### src/rtl/uart_sim_receiver_core.sv
// uart_sim_receiver_core
//   Simulation-side 8N1 UART receiver. Watches a serial TX line, decodes bytes and
//   presents each good byte with a one-cycle valid strobe. Frames whose stop bit is
//   low are dropped with a one-cycle framing-error strobe.
//
//   Parameters:
//     CLOCK_FREQ  clk_i frequency in Hz
//     BAUD_RATE   serial bit rate; one bit lasts CLOCK_FREQ/BAUD_RATE cycles
//
//   Ports:
//     clk_i    system clock, rising edge
//     rstn_i   asynchronous reset, active low
//     txd_i    serial line, idle high
//     data_o   last correctly received byte
//     valid_o  one-cycle strobe, data_o holds a new byte
//     ferr_o   one-cycle strobe, frame dropped (stop bit low)
//     busy_o   high while a frame is being received
//
//   Build option:
//     UART_SIM_RX_CONSOLE_EN  when defined, every received byte is echoed to the
//                             simulator console (CR suppressed). Not synthesizable.
module uart_sim_receiver_core #(
   parameter int unsigned CLOCK_FREQ = 100000000,
   parameter int unsigned BAUD_RATE  = 19200
) (
   input  logic       clk_i,
   input  logic       rstn_i,
   input  logic       txd_i,
   output logic [7:0] data_o,
   output logic       valid_o,
   output logic       ferr_o,
   output logic       busy_o
);

   localparam int unsigned BitCyc = CLOCK_FREQ / BAUD_RATE;
   localparam int unsigned CntW   = $clog2(BitCyc) + 1;

   localparam logic [CntW-1:0] HalfLoad = CntW'(BitCyc / 2 - 1);
   localparam logic [CntW-1:0] FullLoad = CntW'(BitCyc - 1);

   typedef enum logic [1:0] {
      StIdle,
      StStart,
      StData,
      StStop
   } state_e;

   logic            sync1_q;
   logic            sync_q;
   logic            prev_q;
   state_e          state_q, state_d;
   logic [CntW-1:0] cnt_q, cnt_d;
   logic [2:0]      bitcnt_q, bitcnt_d;
   logic [7:0]      shreg_q, shreg_d;
   logic [7:0]      data_q, data_d;
   logic            valid_q, valid_d;
   logic            ferr_q, ferr_d;

   logic cnt_zero;
   logic start_det;

   assign cnt_zero = (cnt_q == '0);
   // Sync and history FFs reset to 0, so a line held low out of reset never
   // looks like a falling edge until it has been seen high.
   assign start_det = prev_q & ~sync_q;

   always_ff @(posedge clk_i or negedge rstn_i) begin
      if (!rstn_i) begin
         sync1_q  <= 1'b0;
         sync_q   <= 1'b0;
         prev_q   <= 1'b0;
         state_q  <= StIdle;
         cnt_q    <= '0;
         bitcnt_q <= '0;
         shreg_q  <= '0;
         data_q   <= '0;
         valid_q  <= 1'b0;
         ferr_q   <= 1'b0;
      end else begin
         sync1_q  <= txd_i;
         sync_q   <= sync1_q;
         prev_q   <= sync_q;
         state_q  <= state_d;
         cnt_q    <= cnt_d;
         bitcnt_q <= bitcnt_d;
         shreg_q  <= shreg_d;
         data_q   <= data_d;
         valid_q  <= valid_d;
         ferr_q   <= ferr_d;
      end
   end

   always_comb begin
      state_d  = state_q;
      cnt_d    = cnt_q;
      bitcnt_d = bitcnt_q;
      shreg_d  = shreg_q;
      data_d   = data_q;
      valid_d  = 1'b0;
      ferr_d   = 1'b0;

      case (state_q)
         StIdle: begin
            if (start_det) begin
               cnt_d   = HalfLoad;
               state_d = StStart;
            end
         end

         StStart: begin
            if (!cnt_zero) begin
               cnt_d = cnt_q - 1'b1;
            end else if (!sync_q) begin
               cnt_d    = FullLoad;
               bitcnt_d = '0;
               state_d  = StData;
            end else begin
               // Line back high at mid start bit: a glitch, not a frame.
               state_d = StIdle;
            end
         end

         StData: begin
            if (!cnt_zero) begin
               cnt_d = cnt_q - 1'b1;
            end else begin
               shreg_d  = {sync_q, shreg_q[7:1]};
               cnt_d    = FullLoad;
               bitcnt_d = bitcnt_q + 3'd1;
               if (bitcnt_q == 3'd7) begin
                  state_d = StStop;
               end
            end
         end

         StStop: begin
            if (!cnt_zero) begin
               cnt_d = cnt_q - 1'b1;
            end else begin
               if (sync_q) begin
                  data_d  = shreg_q;
                  valid_d = 1'b1;
               end else begin
                  ferr_d = 1'b1;
               end
               // Leaving at mid stop bit lets a back-to-back start edge be caught.
               state_d = StIdle;
            end
         end

         default: begin
            state_d = StIdle;
         end
      endcase
   end

   assign data_o  = data_q;
   assign valid_o = valid_q;
   assign ferr_o  = ferr_q;
   assign busy_o  = (state_q != StIdle);

`ifdef UART_SIM_RX_CONSOLE_EN
   always_ff @(posedge clk_i) begin
      if (valid_q && (data_q != 8'h0D)) begin
         $write("%c", data_q);
      end
   end
`endif

endmodule

### config.mk
export PLATFORM = ihp-sg13g2
export DESIGN_NAME = uart_sim_receiver_core
export DESIGN_NICKNAME = d
export VERILOG_FILES = /design/src/rtl/uart_sim_receiver_core.sv
export SDC_FILE = /design/constraint.sdc
export NUM_CORES = 1
export LEC_CHECK = 0
export BUFFER_PORTS_ARGS = -buffer_cell sg13g2_buf_4
export CAP_MARGIN = 20
export CORE_MARGIN = 24
export CORE_UTILIZATION = 52
export DETAILED_ROUTE_END_ITERATION = 8
export GPL_TIMING_DRIVEN = 0
export PLACE_DENSITY = 0.82
export SLEW_MARGIN = 25
export SYNTH_ARGS = -nofsm -noshare
export SYNTH_HDL_FRONTEND = slang
export SYNTH_SLANG_ARGS = --single-unit
export TNS_END_PERCENT = 20
### constraint.sdc
create_clock -name clk_i -period 1.2 [get_ports clk_i]
set_clock_uncertainty 0.2 [all_clocks]
set_input_delay 0 -clock clk_i [delete_from_list [all_inputs] [get_ports clk_i]]
set_output_delay 0 -clock clk_i [all_outputs]
set_load 0.02 [all_outputs]
==> metrics.txt <==
Switch Pwr=679 uW; R2R setup slack=-260 ps; Setup Crit Path Kind=reg2reg; DR vias=1582; initial DRC count=179; #FFs+latches synth=40; Initial Util=55.2%; crit path DAT=1380 ps; # diodes=0; clk slew on worst S/H paths=40 ps; reg-to-reg endpoint=cnt_q[12]; HP Class=in2async; Metal4 Use GR=0.201%; CP required=1120 ps; fraction of final layout cells sized beyond drive strength 1=24.7%; n_taps=0; post-synthesis average cell area=19.5 um^2; R2R Path Start=cnt_q[7]; Setup crit end kind=flip-flop; Clock Sinks=40; sequential share of the synthesized area=59.0%; Sum Neg Setup Slack=-7030 ps; Worst-Skew Late Latency=230 ps; Total GRT Usage=5.50%; Fin. Hold Viols=0; failing checks=setup timing; Nets=225; Die Y=128 um; synth cell count leaders=dfrbpq_1, o21ai_1, mux2_1; Synth cell types=26; Mapped Nets=173; Routed Antenna Nets=0; Flop pwr share=66.9%; cell count after synthesis=170; Synth area leaders=dfrbpq_1, mux2_1, o21ai_1, nand2_1, a21oi_1; run status=finished, violations left; DRC Markers=0; Rows=20; Slew Viols, Final=0; Metal3 Resource Use GR=8.03%; port bufs=13; largest area contributor in the netlist=dfrbpq_1; via-per-instance ratio=6.97; Max Cap Viol=0; busiest grt layer=Metal2; HPWL after DPL=4.26 mm; CTS tree=done; Clock Tree Buf Depth=2; first-pass GRT wire length=9.73 mm; placed cells=196; Total Power=3.28 mW; final worst-path cycle share=122%; final-report setup violation count=36; worst hold slack=2.96 ps; actual slew at the worst max-slew pin=331 ps; Slowest cell on crit path=dfrbpq_2; CTS root buf=buf_4; PwrDens=810 nW/um^2; Max transition margin=86.8%; Max Fanout on Critical Path=4; largest net degree at the start of global routing=9; Ys Warns=1; largest stage delay on the critical path=190 ps; P&R area growth vs syn=22.1%; P_leak=155 nW; top_reg_cell synth=dfrbpq_1; H-tree levels=3; total CTS buffers=9; Die X=128 um; fin crit period=1460 ps; antenna violations before repair=0; RSZ-0062 raised after global routing=true; pins over their fanout limit=0; total core area=6020 um^2; most frequent cell after synthesis=dfrbpq_1; internal power=2.60 mW; crit start category=flip-flop; Post-Syn Area=3320 um^2; routing usage on Metal2=14.6%; Post-Route WL=6.08 mm; Boundary Pins=14; Setup WS post-layout=-259 ps; VDD IR max=0.00540 V; drt first pass iters=4; Comb pwr share=13.3%; Non-Filler Instances=227; number of global-route vias before repair=1485; crit-path cells=nor4_2 -> nand4_1 -> buf_4 -> buf_8 -> buf_1 -> or3_1 -> nor2_1 -> a21o_1; fmax=685 MHz; die area=16400 um^2; Synth top area share=59.0%; R2R depth=8; final RePlAce weighted congestion=0.443; Clock Power Share=19.7%; WL/cell=26.8 um; Net Sw Frac=20.7%; grt ovf=0
[worst max-delay path: cells and delay by family (launching register included)]
kind | cells | cell delay [ps]
flops | 1 | 190
compound gates | 1 | 80
simple gates | 4 | 580
buf+inv | 3 | 300
[flip-flops by register name (all words and copies together), names as in the netlist, 2 cells and up]
register,flops
data_o,8
state_q,2
shreg_q,8
bitcnt_q,3
cnt_q,14
[power groups by stage]
stage / registers (mW) / clock network, mW / logic [mW]
after CTS: 2.19 / 0.660 / 0.403
after floorplan: 2.18 / 0 / 0.276
after global routing: 2.22 / 0.720 / 0.488
final: 2.20 / 0.648 / 0.438
after global placement: 2.20 / 0 / 0.333
after detailed placement: 2.21 / 0 / 0.366
[cell families (layout without fill, tap and decap cells)]
| logic type | after synthesis | in the layout | synth area share (%) |
|---|---|---|---|
| AO/OA/AOI/OAI | 39 | 39 | 11.6 |
| flip-flops | 40 | 40 | 59.0 |
| AND/OR/NAND/NOR | 58 | 58 | 16.7 |
| buffers and inverters | 16 | 73 | 3.44 |
| multiplexers | 17 | 17 | 9.29 |
[how the worst max path moves through the flow]
stage                  start         to  slack, ps  cells after the start
finish              cnt_q[7]  cnt_q[12]       -260                      8
floorplan           cnt_q[7]   cnt_q[4]       -120                      6
CTS                 cnt_q[3]  cnt_q[12]       -230                      8
global placement    cnt_q[0]   cnt_q[4]       -300                      6
global route        cnt_q[4]  cnt_q[12]       -340                      8
detailed placement  cnt_q[0]   cnt_q[5]       -470                      7
[repair_timing]
item                       CTS  global route
gates cloned                 0             0
resized for setup           22             9
setup endpoints to repair   37            38
hold endpoints to repair     7             0
setup buffers               11             3
pin swaps                   22            13
hold buffers                 2             0
[cells in the final DEF (no fill, tap or decap), types with 3 or more instances in the layout]
| cell | Yosys | final |
|---|---|---|
| buf_8 | 0 | 4 |
| a22oi_1 | 5 | 5 |
| nor3_1 | 8 | 5 |
| o21ai_1 | 21 | 21 |
| mux2_1 | 17 | 17 |
| inv_1 | 9 | 9 |
| nor2b_1 | 4 | 4 |
| dfrbpq_2 | 0 | 5 |
| a221oi_1 | 3 | 3 |
| buf_2 | 4 | 10 |
| buf_1 | 2 | 23 |
| nand4_1 | 3 | 3 |
| nor2_1 | 9 | 8 |
| nand2_1 | 11 | 10 |
| dfrbpq_1 | 40 | 35 |
| nor3_2 | 2 | 5 |
| buf_4 | 1 | 25 |
| a21oi_1 | 8 | 6 |
| nand3_1 | 7 | 7 |
[layout make-up]
cell class,instances,area [um^2]
fill,255,1970
timing repair buffer,42,494
buffer,6,72.6
clock buffer,16,181
inverter,9,49.0
multi-input combinational,114,1290
sequential,40,1970
[through the flow]
stage	worst slack (ps)	util [%]	cell area, um^2
CTS	-230	66.5	4000
finish	-259	67.3	4060
global route	-345	67.3	4060
global placement	-304	58.8	3540
detailed placement	-470	60.4	3640
floorplan	-117	-	3350
[metal layers]
metal	wire length, um	share of wire [%]	vias to the layer above
Metal1	-	-	752
Metal5	10	0.16	-
Metal3	2400	39	111
Metal4	602	9.9	2
Metal2	3080	51	717
Power figures use the tool's default switching activity.
